File: config.mk
export PLATFORM = ihp-sg13g2
export DESIGN_NAME = comp_frame_rx
export DESIGN_NICKNAME = d
export VERILOG_FILES = /design/src/rtl/comp_link_pkg.sv /design/src/rtl/sat_counter.sv /design/src/rtl/comp_frame_rx.sv
export SDC_FILE = /design/constraint.sdc
export NUM_CORES = 1
export LEC_CHECK = 0
export ABC_AREA = 1
export BUFFER_PORTS_ARGS = -buffer_cell sg13g2_buf_2
export CAP_MARGIN = 15
export CORE_ASPECT_RATIO = 0.5
export CORE_UTILIZATION = 40
export DETAILED_ROUTE_END_ITERATION = 8
export SLEW_MARGIN = 20
export SYNTH_ARGS = -nofsm -noshare
export SYNTH_HDL_FRONTEND = slang
export SYNTH_SLANG_ARGS = --single-unit
File: constraint.sdc
create_clock -name REC_CLK -period 2.3 [get_ports REC_CLK]
set_input_delay 0.69 -clock REC_CLK [delete_from_list [all_inputs] [get_ports REC_CLK]]
set_output_delay 0.69 -clock REC_CLK [all_outputs]
set_load 0.05 [all_outputs]
File: src/rtl/comp_link_pkg.sv
// Shared definitions for the comparator fiber link receive path.
package comp_link_pkg;

  // K characters carried in the low byte of the frame marker
  localparam logic [7:0] K28_5 = 8'hBC;
  localparam logic [7:0] K28_7 = 8'hFC;

  // Alignment state of the deframer
  typedef enum logic [1:0] {
    HUNT   = 2'd0,
    VERIFY = 2'd1,
    LOCKED = 2'd2
  } rx_state_t;

  // Width of an assembled frame: 16 bits per payload word
  function automatic int frame_width(input int data_words);
    return 16 * data_words;
  endfunction

endpackage

File: src/rtl/sat_counter.sv
// Saturating up-counter; a synchronous clear overrides a same-cycle increment.
module sat_counter
  import comp_link_pkg::*;
#(
  parameter int W = 16
) (
  input  logic         REC_CLK,
  input  logic         RST,
  input  logic         CLR,
  input  logic         INC,
  output logic [W-1:0] Q
);

  logic [W-1:0] q_reg;

  // Count events, hold at all-ones, clear has priority
  always_ff @(posedge REC_CLK) begin
    if (RST) begin
      q_reg <= '0;
    end else if (CLR) begin
      q_reg <= '0;
    end else if (INC && !(&q_reg)) begin
      q_reg <= q_reg + 1'b1;
    end
  end

  assign Q = q_reg;

endmodule

File: src/rtl/comp_frame_rx.sv
// Deframer for the comparator fiber link: marker-based alignment with a
// hunt/verify/locked flywheel, payload assembly and link error counters.
module comp_frame_rx
  import comp_link_pkg::*;
#(
  parameter int         DATA_WORDS = 3,
  parameter int         LOCK_CNT   = 4,
  parameter int         UNLOCK_CNT = 2,
  parameter logic [7:0] LTNCY_K    = K28_7,
  parameter int         CNT_W      = 16
) (
  input  logic                                REC_CLK,
  input  logic                                RST,
  input  logic                                RX_SYNC_DONE,
  input  logic [15:0]                         RX_DATA,
  input  logic [1:0]                          RX_ISK,
  input  logic [1:0]                          RX_NOTINTABLE,
  input  logic [1:0]                          RX_DISPERR,
  input  logic                                CNT_CLR,
  output logic [frame_width(DATA_WORDS)-1:0]  FRAME_DATA,
  output logic                                FRAME_VALID,
  output logic                                LTNCY_TRIG,
  output logic [DATA_WORDS:0]                 CEW,
  output logic                                LOCKED,
  output logic [CNT_W-1:0]                    CODE_ERR_CNT,
  output logic [CNT_W-1:0]                    FRAME_ERR_CNT
);

  localparam int FW    = frame_width(DATA_WORDS);
  localparam int POS_W = $clog2(DATA_WORDS + 1);
  localparam logic [POS_W-1:0] POS_LAST = POS_W'(DATA_WORDS);
  localparam logic [3:0] LOCK_N   = 4'(LOCK_CNT);
  localparam logic [3:0] UNLOCK_N = 4'(UNLOCK_CNT);
  // The port LOCKED hides the enum literal of the same name
  localparam rx_state_t ST_LOCKED = comp_link_pkg::LOCKED;

  logic is_marker, is_k, code_err;
  assign is_marker = (RX_ISK == 2'b01);
  assign is_k      = |RX_ISK;
  assign code_err  = |(RX_NOTINTABLE | RX_DISPERR);

  rx_state_t        state_reg, state_next;
  logic [POS_W-1:0] pos_reg, pos_next, pos_adv;
  logic [3:0]       good_reg, good_next, miss_reg, miss_next;
  logic             frame_err;

  assign pos_adv = (pos_reg == POS_LAST) ? '0 : pos_reg + 1'b1;

  // Alignment flywheel: next state, word position and good/miss tallies
  always_comb begin
    state_next = state_reg;
    pos_next   = pos_reg;
    good_next  = good_reg;
    miss_next  = miss_reg;
    frame_err  = 1'b0;
    if (!RX_SYNC_DONE) begin
      state_next = HUNT;
      pos_next   = '0;
      good_next  = '0;
      miss_next  = '0;
    end else begin
      case (state_reg)
        HUNT: begin
          if (is_marker) begin
            pos_next   = POS_W'(1);
            good_next  = 4'd1;
            miss_next  = '0;
            state_next = (LOCK_N == 4'd1) ? ST_LOCKED : VERIFY;
          end
        end
        VERIFY: begin
          if (pos_reg == '0) begin
            if (is_marker) begin
              good_next = good_reg + 4'd1;
              pos_next  = pos_adv;
              if (good_reg + 4'd1 == LOCK_N) state_next = ST_LOCKED;
            end else begin
              state_next = HUNT;
              pos_next   = '0;
              good_next  = '0;
            end
          end else if (is_marker) begin
            // A marker in the wrong place means the alignment was false
            state_next = HUNT;
            pos_next   = '0;
            good_next  = '0;
          end else begin
            pos_next = pos_adv;
          end
        end
        ST_LOCKED: begin
          pos_next = pos_adv;
          if (pos_reg == '0) begin
            if (is_marker) begin
              miss_next = '0;
            end else begin
              frame_err = 1'b1;
              miss_next = miss_reg + 4'd1;
              if (miss_reg + 4'd1 == UNLOCK_N) begin
                state_next = HUNT;
                pos_next   = '0;
                miss_next  = '0;
                good_next  = '0;
              end
            end
          end else if (is_k) begin
            // Stray K inside the payload: flag it but keep the flywheel phase
            frame_err = 1'b1;
          end
        end
        default: begin
          state_next = HUNT;
          pos_next   = '0;
          good_next  = '0;
          miss_next  = '0;
        end
      endcase
    end
  end

  // Alignment state registers
  always_ff @(posedge REC_CLK) begin
    if (RST) begin
      state_reg <= HUNT;
      pos_reg   <= '0;
      good_reg  <= '0;
      miss_reg  <= '0;
    end else begin
      state_reg <= state_next;
      pos_reg   <= pos_next;
      good_reg  <= good_next;
      miss_reg  <= miss_next;
    end
  end

  // Payload capture: slots 1..D-1 are stored, the last word is taken live
  logic          capture;
  logic [FW-1:0] assembled;
  assign capture = RX_SYNC_DONE && (state_reg != HUNT);

  for (genvar gi = 0; gi < DATA_WORDS; gi++) begin : g_slot
    if (gi < DATA_WORDS - 1) begin : g_store
      logic [15:0] word_reg;
      // Hold payload word gi+1 until the frame completes
      always_ff @(posedge REC_CLK) begin
        if (RST) begin
          word_reg <= '0;
        end else if (capture && (pos_reg == POS_W'(gi + 1))) begin
          word_reg <= RX_DATA;
        end
      end
      assign assembled[16*gi +: 16] = word_reg;
    end else begin : g_last
      assign assembled[16*gi +: 16] = RX_DATA;
    end
  end

  // Frame qualification carried across the frame's words
  logic frame_ok_reg, frame_ok_next, ltncy_reg, ltncy_next;
  logic frame_load, valid_next;

  // Qualify the frame: locked present marker, then no error or K in any word
  always_comb begin
    frame_ok_next = frame_ok_reg;
    ltncy_next    = ltncy_reg;
    frame_load    = 1'b0;
    valid_next    = 1'b0;
    if (pos_reg == '0) begin
      frame_ok_next = is_marker && !code_err && (state_next == ST_LOCKED);
      ltncy_next    = (RX_DATA[7:0] == LTNCY_K);
    end else begin
      frame_ok_next = frame_ok_reg && !code_err && !is_k;
    end
    if (capture && (pos_reg == POS_LAST)) begin
      frame_load = 1'b1;
      valid_next = frame_ok_next;
    end
  end

  logic [FW-1:0] frame_data_reg;
  logic          frame_valid_reg, ltncy_trig_reg;

  // Output frame registers
  always_ff @(posedge REC_CLK) begin
    if (RST) begin
      frame_ok_reg    <= 1'b0;
      ltncy_reg       <= 1'b0;
      frame_valid_reg <= 1'b0;
      ltncy_trig_reg  <= 1'b0;
      frame_data_reg  <= '0;
    end else begin
      frame_ok_reg    <= frame_ok_next;
      ltncy_reg       <= ltncy_next;
      frame_valid_reg <= valid_next;
      ltncy_trig_reg  <= valid_next && ltncy_next;
      if (frame_load) frame_data_reg <= assembled;
    end
  end

  assign FRAME_DATA  = frame_data_reg;
  assign FRAME_VALID = frame_valid_reg;
  assign LTNCY_TRIG  = ltncy_trig_reg;
  assign LOCKED      = (state_reg == ST_LOCKED);

  // Word-position strobes, silent while hunting
  for (genvar gi = 0; gi <= DATA_WORDS; gi++) begin : g_cew
    assign CEW[gi] = (state_reg != HUNT) && (pos_reg == POS_W'(gi));
  end

  sat_counter #(.W(CNT_W)) u_code_cnt (
    .REC_CLK (REC_CLK),
    .RST     (RST),
    .CLR     (CNT_CLR),
    .INC     (code_err),
    .Q       (CODE_ERR_CNT)
  );

  sat_counter #(.W(CNT_W)) u_frame_cnt (
    .REC_CLK (REC_CLK),
    .RST     (RST),
    .CLR     (CNT_CLR),
    .INC     (frame_err),
    .Q       (FRAME_ERR_CNT)
  );

endmodule

==> results of run 1 <==
-- report_power, final --
group	internal, W	switching (W)	total, W
Combinational	0.0000343	0.0000981	0.000132
Clock	0.00206	0.000824	0.00288
Sequential	0.00303	0.00000371	0.00303
-- cell usage after synthesis --
cell type | instances | area share (%)
a21oi_2 | 1 | 0.13
nor2_1 | 41 | 2.8
buf_4 | 1 | 0.13
nand2_1 | 51 | 3.4
xor2_1 | 1 | 0.13
nor2b_1 | 12 | 1.0
nor3_1 | 21 | 1.8
nand3_1 | 16 | 1.3
buf_16 | 1 | 0.42
a22oi_1 | 1 | 0.10
nor2_2 | 2 | 0.20
nand2_2 | 5 | 0.51
and4_1 | 1 | 0.13
and2_1 | 3 | 0.25
buf_2 | 2 | 0.17
inv_1 | 121 | 6.1
nor4_1 | 5 | 0.51
dfrbpq_1 | 128 | 58
tiehi | 1 | 0.067
nand4_1 | 2 | 0.20
o21ai_1 | 93 | 7.8
a21oi_1 | 117 | 9.9
inv_2 | 1 | 0.067
xnor2_1 | 11 | 1.5
buf_1 | 28 | 1.9
a221oi_1 | 3 | 0.40
nor3_2 | 4 | 0.61
nand2b_1 | 1 | 0.084
-- final cells by class --
class                      count  area, um2  share of cell area, %
multi-input combinational    391       3530                   24.7
tie                          128        929                   6.50
inverter                     122        666                   4.66
clock buffer                  49       1500                   10.5
timing repair buffer         164       1400                   9.78
sequential                   128       6270                   43.9
-- critical path, delay by kind of cell (launching register included) --
family	cells	cell delay [ns]
compound gates	1	0.06
flops	1	0.23
simple gates	9	1.26
buf+inv	1	0.17
-- per-stage QoR --
step	power, W	worst slack, ns	area [um2]
final	0.00604	0.455	14300
after global routing	0.00622	0.242	14300
after CTS	0.00607	0.459	14300
after detailed placement	0.00318	0.389	12800
after global placement	0.00318	0.434	12800
after floorplan	0.00313	0.642	11700
-- metal layers --
| layer | vias up | global-route usage, % | routed length, um |
|---|---|---|---|
| Metal5 | - | 0 | 0 |
| Metal4 | 0 | 0 | 335 |
| Metal3 | 66 | 9.95 | 8110 |
| Metal2 | 2216 | 19.0 | 12200 |
| Metal1 | 2790 | - | - |
-- cell families after synthesis --
| family | share of synthesized area (%) |
|---|---|
| compound gates | 18.4 |
| simple gates | 12.8 |
| buf+inv | 8.81 |
| flops | 58.3 |
| xor+xnor | 1.62 |
| other cells | 0.0675 |
-- how the worst max path moves through the flow --
stage	from	to	slack (ns)
6_report	u_code_cnt.Q[0]	u_code_cnt.Q[5]	0.46
5_1_grt	u_code_cnt.Q[0]	u_code_cnt.Q[5]	0.24
4_1_cts	u_code_cnt.Q[0]	u_code_cnt.Q[4]	0.46
3_5_place_dp	RX_ISK[1]	LTNCY_TRIG	0.39
3_3_place_gp	RX_ISK[1]	FRAME_VALID	0.43
2_1_floorplan	u_code_cnt.Q[0]	u_code_cnt.Q[13]	0.64
==> out/qor.csv, run 1 <==
stage,metric,value,unit
clock_network,cts_hold_buf,0,
worst_setup_path,crit_path_max_fanout,8,
cells_and_area,fillers,1466,
clock_network,cts_setup_buffers,0,
cells_and_area,finish.net_count,1010,
clock_network,ctsLongestPathBuffers,3,
die,start_util,41.0,%
die,fp.dieW,267,um
hold_path,hold_path_end,FRAME_DATA[10],
sta,skew,0.0103,ns
sta,slew_viol_final,0,
placed_design,hpwl,16.0,mm
sta,setup_viol,0,
worst_setup_path,crit_path_max_incr_delay,0.30,ns
worst_setup_path,path_common_cell,nor3_2,
detailed_routing,drc,0,
power_and_ir_drop,powerDensity,423,nW/um2
detailed_routing,via_count,5072,
sta,finalCritPeriodShare,80.2,%
hold_path,min_path_cells,2,
detailed_routing,wire_per_inst,21.0,um
worst_setup_path,required,2.54,ns
sta,holdWs,0.282,ns
synthesis,synth_area,10800,um2
detailed_routing,dr.first_iter.drc_count,307,
worst_setup_path,start_kind,flop,
cells_and_area,mostFrequentLayoutCells,"dfrbpq_1 (128), tiehi (128), inv_1 (121)",
cells_and_area,largest_reg_flops,48,
clock_network,clk_latency,0.37,ns
detailed_routing,via_per_inst,5.16,
die,row_count,30,
clock_network,cts_resized,0,
die,die_h,151,um
cells_and_area,diodes,0,
synthesis,synth_cell_types,28,
worst_setup_path,r2r_slack,0.46,ns
die,core-area,26200,um2
global_routing,grt_start_max_net_pins,17,
cells_and_area,final_layout_size_suffix_gt1_share,18.0,%
worst_setup_path,worstPathArrival,2.08,ns
clock_network,numCtsBuffers,49,
sta,max_slew_margin,86.7,%
clock_network,clkTransAtPathRegs,0.02,ns
sta,fmax,0.542,GHz
synthesis,synthCells,674,
clock_network,cts.sinks,128,
die,dieArea,40300,um2
synthesis,synth_area_per_cell,16.0,um2
detailed_routing,drt-total-wl,20.7,mm
clock_network,root_buffer,buf_8,
worst_setup_path,cp_cell_sequence,nand2_2 -> nor3_2 -> nand4_1 -> nor3_2 -> nand3_1 -> nor3_2 -> nand3_1 -> buf_1 -> nand2_1 -> nand2_1 -> a21oi_1,
sta,rsz0062_at_grt,false,
sta,drv_fanout,1,
worst_setup_path,crit_slowest_cell,nand3_1,
die,pin_count,113,
clock_network,cts_tree,built,
clock_network,h-tree-depth,5,
global_routing,grt-ovfl-total,0,
global_routing,first_global_vias,5170,
worst_setup_path,crit_path_end_kind,flop,
worst_setup_path,path_class,flop to flop,
flow_run,maxCapViolations,0,
cells_and_area,final_cell_count_no_fill,982,
detailed_routing,antenna_left,0,
sta,fin_crit,1.84,ns
synthesis,ys_seq_elements,128,
detailed_routing,drt_first_pass_iters,4,
worst_setup_path,r2r_start,u_code_cnt.Q[0],
synthesis,ys_warn_count,1,
placed_design,port_buffers,112,
placed_design,dp_cells,933,
worst_setup_path,rr_endpoint,u_code_cnt.Q[5],
hold_path,min_path_type,flop to flop,
synthesis,seq_area_frac_synth,58.3,%
sta,hold_viol_final,0,
sta,worst_pin_slew,0.332,ns
power_and_ir_drop,ir_worst_vdd,10800,uV
outcome,violations,max-fanout violations,
die,n_tap_cell,0,
sta,tns,0,ns
cells_and_area,syn2layout_area_growth,33.0,%
placed_design,gp_congestion,0.487,
power_and_ir_drop,p_leak,828,nW
global_routing,antenna_found_initial,0,
cells_and_area,post-route-util,54.5,%
global_routing,grt_pass1_wl,33.0,mm
hold_path,hp-start,FRAME_DATA[10],
outcome,status,finished with violations,
worst_setup_path,ff2ff_path_depth,11,
global_routing,grt_use_total,6.92,%
Note: power is estimated with default switching activity, not from simulation.
==> run 2: changes to the inputs <==
ABC_AREA = 0   (was 1)
clock period = 1.9 ns   (was 2.3 ns; I/O delays follow)
==> run 2 against run 1 <==
The run still ends with max-fanout violations unresolved. Critical path depth shrank 8. Clock power rose by 22%. Sequential power grew 21%. Core utilization is 0.22 points lower. Cell count shrank 1.2%. Register-to-register slack better by 0.06 ns. Cell area up 1.5%. Critical endpoint is now CEW[0]. Highest routed layer unchanged.
==> out/qor.csv, run 2 <==
stage,metric,value,unit
outcome,status,finished with violations,
outcome,violations,max-fanout violations,
sta,fin_crit,1.73,ns
sta,skew,0.00811,ns
detailed_routing,via_count,5242,
die,start_util,41.7,%
clock_network,root_buffer,buf_8,
sta,finalCritPeriodShare,90.9,%
detailed_routing,dr_wl_metal3,9.41,mm
detailed_routing,wl_metal2,12.7,mm
synthesis,yosysMostFrequentCell,nand2_1,
sta,fmax,0.579,GHz
detailed_routing,dr_wl_metal4,253,um
synthesis,ys_top_cells_by_area,"dfrbpq_1 (56%), nand2_1 (11%), a21oi_1 (8.9%)",
placed_design,gp_congestion,0.516,
global_routing,first_global_vias,5504,
clock_network,cts.sinks,128,
worst_setup_path,r2r_slack,0.52,ns
clock_network,h-tree-depth,5,
worst_setup_path,required,1.33,ns
worst_setup_path,path_buf_inv,1,
power_and_ir_drop,ir_worst_vdd,9330,uV
clock_network,clk_latency,0.37,ns
cells_and_area,final_layout_size_suffix_gt1_share,17.7,%
synthesis,synthCells,683,
power_and_ir_drop,cell_internal_pwr,0.00618,W
sta,worst_pin_slew,0.387,ns
cells_and_area,layout_commonest_cell,nand2_1,
clock_network,cts_setup_buffers,0,
synthesis,ys_seq_elements,128,
detailed_routing,antenna_left,0,
worst_setup_path,crit_path_end_kind,primary output,
placed_design,hpwl,17.1,mm
synthesis,netlist_top_cells_count,"nand2_1 (176), dfrbpq_1 (128), a21oi_1 (109)",
detailed_routing,wire_per_inst,23.0,um
power_and_ir_drop,power_switching,0.00111,W
detailed_routing,drc,0,
synthesis,synth_area_per_cell,16.3,um2
power_and_ir_drop,p_leak,840,nW
power_and_ir_drop,p_clk_share,48.0,%
sta,setup_viol,0,
sta,drv_fanout,1,
synthesis,synth_top_area_share,56.3,%
cells_and_area,largest_reg_flops,48,
global_routing,grt_start_max_net_pins,17,
power_and_ir_drop,swShare,15.2,%
synthesis,synth_cell_types,37,
worst_setup_path,crit_path_max_incr_delay,0.26,ns
worst_setup_path,crit_path_max_fanout,6,
detailed_routing,drt-total-wl,22.3,mm
power_and_ir_drop,powerDensity,503,nW/um2
sta,tns,0,ns
die,die_h,153,um
die,fp.dieW,271,um
global_routing,grt-ovfl-total,0,
die,n_tap_cell,0,
synthesis,seq_area_frac_synth,56.3,%
sta,slew_viol_final,0,
die,row_count,30,
detailed_routing,highest_layer,Metal4,
die,pin_count,113,
worst_setup_path,worstPathArrival,1.16,ns
flow_run,maxCapViolations,0,
power_and_ir_drop,power,0.00729,W
sta,rsz0062_at_grt,false,
die,dieArea,41500,um2
clock_network,cts_resized,0,
synthesis,synth_area,11100,um2
cells_and_area,diodes,0,
worst_setup_path,path_class,flop to primary output,
sta,hold_viol_final,0,
die,core-area,26700,um2
cells_and_area,finish.net_count,998,
worst_setup_path,crit_family,simple AND/OR/NAND/NOR gates,
worst_setup_path,cp_cell_sequence,nor2_1 -> and2_1 -> buf_2,
clock_network,cts_hold_buf,0,
cells_and_area,mostFrequentLayoutCells,"nand2_1 (176), dfrbpq_1 (128), tiehi (128)",
synthesis,ys_warn_count,1,
cells_and_area,syn2layout_area_growth,30.1,%
global_routing,antenna_found_initial,0,
hold_path,min_path_type,flop to flop,
global_routing,grt_pass1_wl,35.7,mm
detailed_routing,dr.first_iter.drc_count,240,
clock_network,clkTransAtPathRegs,0.02,ns
clock_network,cts_tree,built,
placed_design,port_buffers,112,
global_routing,grt_use_total,7.19,%
worst_setup_path,crit_slowest_cell,nor2_1,
detailed_routing,drt_first_pass_iters,4,
worst_setup_path,start_kind,flop,
power_and_ir_drop,combinationalPowerShare,1.8,%
clock_network,numCtsBuffers,49,
synthesis,synth_largest_area_cell,dfrbpq_1,
detailed_routing,via_per_inst,5.40,
power_and_ir_drop,power_frac_seq,50.2,%
synthesis,synth-main-ff-cell,dfrbpq_1,
sta,max_slew_margin,84.6,%
clock_network,ctsLongestPathBuffers,3,
-- run 2: worst paths after layout --
| path | cells past startpoint | to | startpoint |
|---|---|---|---|
| worst max register to register | 7 | FRAME_DATA[10] | state_reg[1] |
| worst min register to register | 1 | LTNCY_TRIG | ltncy_reg |
| worst min-delay path | 1 | LTNCY_TRIG | ltncy_reg |
| worst max-delay path | 3 | CEW[0] | pos_reg[1] |
-- run 2: cell type report --
type | instances | area [um2]
sequential | 128 | 6270
multi-input combinational | 486 | 4320
fill | 1504 | 12200
tie | 128 | 929
inverter | 17 | 94.3
timing repair buffer | 162 | 1380
clock buffer | 49 | 1500
-- run 2: logic make-up after synthesis --
kind of cell              synth area share [%]
xor gates and xnor gates                 0.911
other                                   0.0651
DFF                                       56.3
AOI/OAI and AO/OA                         12.4
muxes                                    0.993
and+or+nand+nor                           24.5
buffers and inverters                     4.90
-- run 2: power groups by stage --
stage	clock network, W	registers, W	logic [W]
final	0.00350	0.00366	0.000133
after global placement	0	0.00369	0.000127
after detailed placement	0	0.00369	0.000128
after CTS	0.00354	0.00366	0.000129
after global routing	0.00369	0.00366	0.000151
after floorplan	0	0.00369	0.0000818
-- run 2: routing by layer --
metal   GRT usage [%]  vias up
Metal1              -     2841
Metal2           18.2     2340
Metal3           11.3       61
Metal4              0        0
Metal5              0        -
-- run 2: stage by stage --
step / area, um2 / utilization (%) / setup WS (ns) / instances / hold slack, ns
floorplan: 12100 / - / 0.395 / 810 / 0.260
global route: 14500 / 54.3 / 0.0634 / 970 / 0.303
detailed placement: 13000 / 48.6 / 0.198 / 921 / 0.279
CTS: 14500 / 54.3 / 0.144 / 970 / 0.286
global placement: 13000 / 48.6 / 0.268 / 921 / 0.277
finish: 14500 / 54.3 / 0.173 / 970 / 0.280
==> run 3: changes to the inputs <==
==> constraint.sdc (replaced) <==
create_clock -name REC_CLK -period 1.9 [get_ports REC_CLK]
set_input_delay 0.095 -clock REC_CLK [delete_from_list [all_inputs] [get_ports REC_CLK]]
set_output_delay 0.095 -clock REC_CLK [all_outputs]
set_load 0.01 [all_outputs]
==> run 3 against run 2 <==
Critical path type is now flop to flop. Worst setup slack improved by 0.33 ns. The flow still finishes with violations (max-fanout violations). Maximum frequency rose by 24%. Global-route usage up 0.33 points. Sequential power is essentially flat. Non-clock buffer count grew 9.
==> out/qor.csv, run 3 (same netlist as run 2, synthesis figures left out) <==
stage,metric,value,unit
clock_network,cts.sinks,128,
global_routing,antenna_found_initial,0,
sta,fin_crit,1.39,ns
sta,tns,0,ns
placed_design,hpwl,17.5,mm
flow_run,maxCapViolations,0,
cells_and_area,layout_commonest_cell,nand2_1,
die,dieArea,41500,um2
cells_and_area,multi_input_comb_area,4320,um2
die,die_h,153,um
cells_and_area,diodes,0,
global_routing,grt-ovfl-total,0,
clock_network,h-tree-depth,5,
cells_and_area,fillers,1446,
sta,slew_viol_final,0,
detailed_routing,drc,0,
die,row_count,30,
placed_design,port_buffers,112,
worst_setup_path,path_class,flop to flop,
worst_setup_path,start_kind,flop,
clock_network,cts_tree,built,
sta,max_slew_margin,84.9,%
detailed_routing,wire_per_inst,23.6,um
hold_path,min_path_type,input pin to flop,
detailed_routing,via_per_inst,5.48,
sta,finalCritPeriodShare,73.4,%
die,pin_count,113,
sta,worst_pin_slew,0.378,ns
clock_network,clk_latency,0.37,ns
placed_design,post_dp_cell_area,13000,um2
worst_setup_path,crit_path_end_kind,flop,
cells_and_area,final_layout_size_suffix_gt1_share,17.7,%
global_routing,grt_start_max_net_pins,17,
sta,drv_fanout,1,
detailed_routing,via_count,5363,
worst_setup_path,required,2.13,ns
power_and_ir_drop,p_leak,840,nW
cells_and_area,regArea,6270,um2
die,start_util,41.7,%
clock_network,numCtsBuffers,49,
sta,holdWs,0.0312,ns
clock_network,ctsLongestPathBuffers,3,
sta,hold_viol_final,0,
power_and_ir_drop,power,0.00732,W
clock_network,clkTransAtPathRegs,0.02,ns
sta,rsz0062_at_grt,false,
die,n_tap_cell,0,
sta,setup_viol,0,
outcome,status,finished with violations,
detailed_routing,antenna_left,0,
cells_and_area,post-route-util,55.1,%
clock_network,cts_setup_buffers,0,
worst_setup_path,crit_path_max_fanout,8,
power_and_ir_drop,powerDensity,497,nW/um2
cells_and_area,finish.net_count,1007,
outcome,violations,max-fanout violations,
sta,skew,0.0113,ns
power_and_ir_drop,ir_worst_vdd,9210,uV
cells_and_area,mostFrequentLayoutCells,"nand2_1 (176), dfrbpq_1 (128), tiehi (128)",
cells_and_area,syn2layout_area_growth,32.1,%
global_routing,grt_use_total,7.52,%
global_routing,grt_pass1_wl,37.1,mm
sta,fmax,0.717,GHz
clock_network,root_buffer,buf_8,
detailed_routing,drt-total-wl,23.1,mm
detailed_routing,drt_first_pass_iters,4,
global_routing,first_global_vias,5555,
cells_and_area,stdcell_area,14700,um2
worst_setup_path,worstPathArrival,1.63,ns
die,core-area,26700,um2
detailed_routing,dr.first_iter.drc_count,288,
cells_and_area,largest_reg_flops,48,
die,fp.dieW,271,um
placed_design,gp_congestion,0.517,
==> run 3: cell count changes in the layout (fill, tap and decap cells not counted), sizes merged <==
cell         previous run  this run
dlygate4sd3             0        16
buf                   211       204
==> run 3: repair_timing <==
item | in CTS | in global routing
hold endpoints to repair | 48 | 0
endpoints found under the setup margin | 0 | 0
hold buffers | 16 | 0
resized for setup | 0 | 0
==> run 3: area by class of cell <==
cell class / count / area share (%)
multi-input combinational: 486 / 29.4
clock buffer: 49 / 10.2
tie: 128 / 6.31
timing repair buffer: 171 / 10.9
sequential: 128 / 42.6
inverter: 17 / 0.641
==> run 3: final timing paths <==
| path | startpoint | endpoint | slack [ns] | cells past startpoint |
|---|---|---|---|---|
| max | state_reg[1] | FRAME_DATA[13] | 0.51 | 7 |
| min | CNT_CLR | u_frame_cnt.Q[12] | 0.03 | 3 |
| max reg2reg | state_reg[1] | FRAME_DATA[13] | 0.51 | 7 |
| min reg2reg | ltncy_reg | LTNCY_TRIG | 0.29 | 1 |
==> run 3: critical path: stages, from the launching register on <==
cell	delay (ns)
dfrbpq_1	0.26
o21ai_1	0.12
nor2_1	0.15
and2_1	0.18
buf_2	0.17
buf_1	0.19
nand2_1	0.10
a21oi_1	0.08
==> run 3: metrics by stage <==
| stage | setup WS [ns] | std cells |
|---|---|---|
| 6_report | 0.506 | 979 |
| 5_1_grt | 0.360 | 979 |
| 4_1_cts | 0.531 | 979 |
| 3_5_place_dp | 0.519 | 914 |
| 3_3_place_gp | 0.562 | 914 |
| 2_1_floorplan | 0.709 | 810 |
==> run 3: layer usage <==
layer | global-route usage (%) | wire [um] | up-vias
Metal1 | - | - | 2862
Metal2 | 19.5 | 13200 | 2420
Metal5 | 0 | 0 | -
Metal3 | 11.4 | 9540 | 81
Metal4 | 0.0312 | 416 | 0
==> run 3: power breakdown <==
| group | internal (W) | total, W | switching (W) |
|---|---|---|---|
| Combinational | 0.0000518 | 0.000152 | 0.000100 |
| Sequential | 0.00366 | 0.00366 | 0.00000402 |
| Clock | 0.00249 | 0.00351 | 0.00102 |
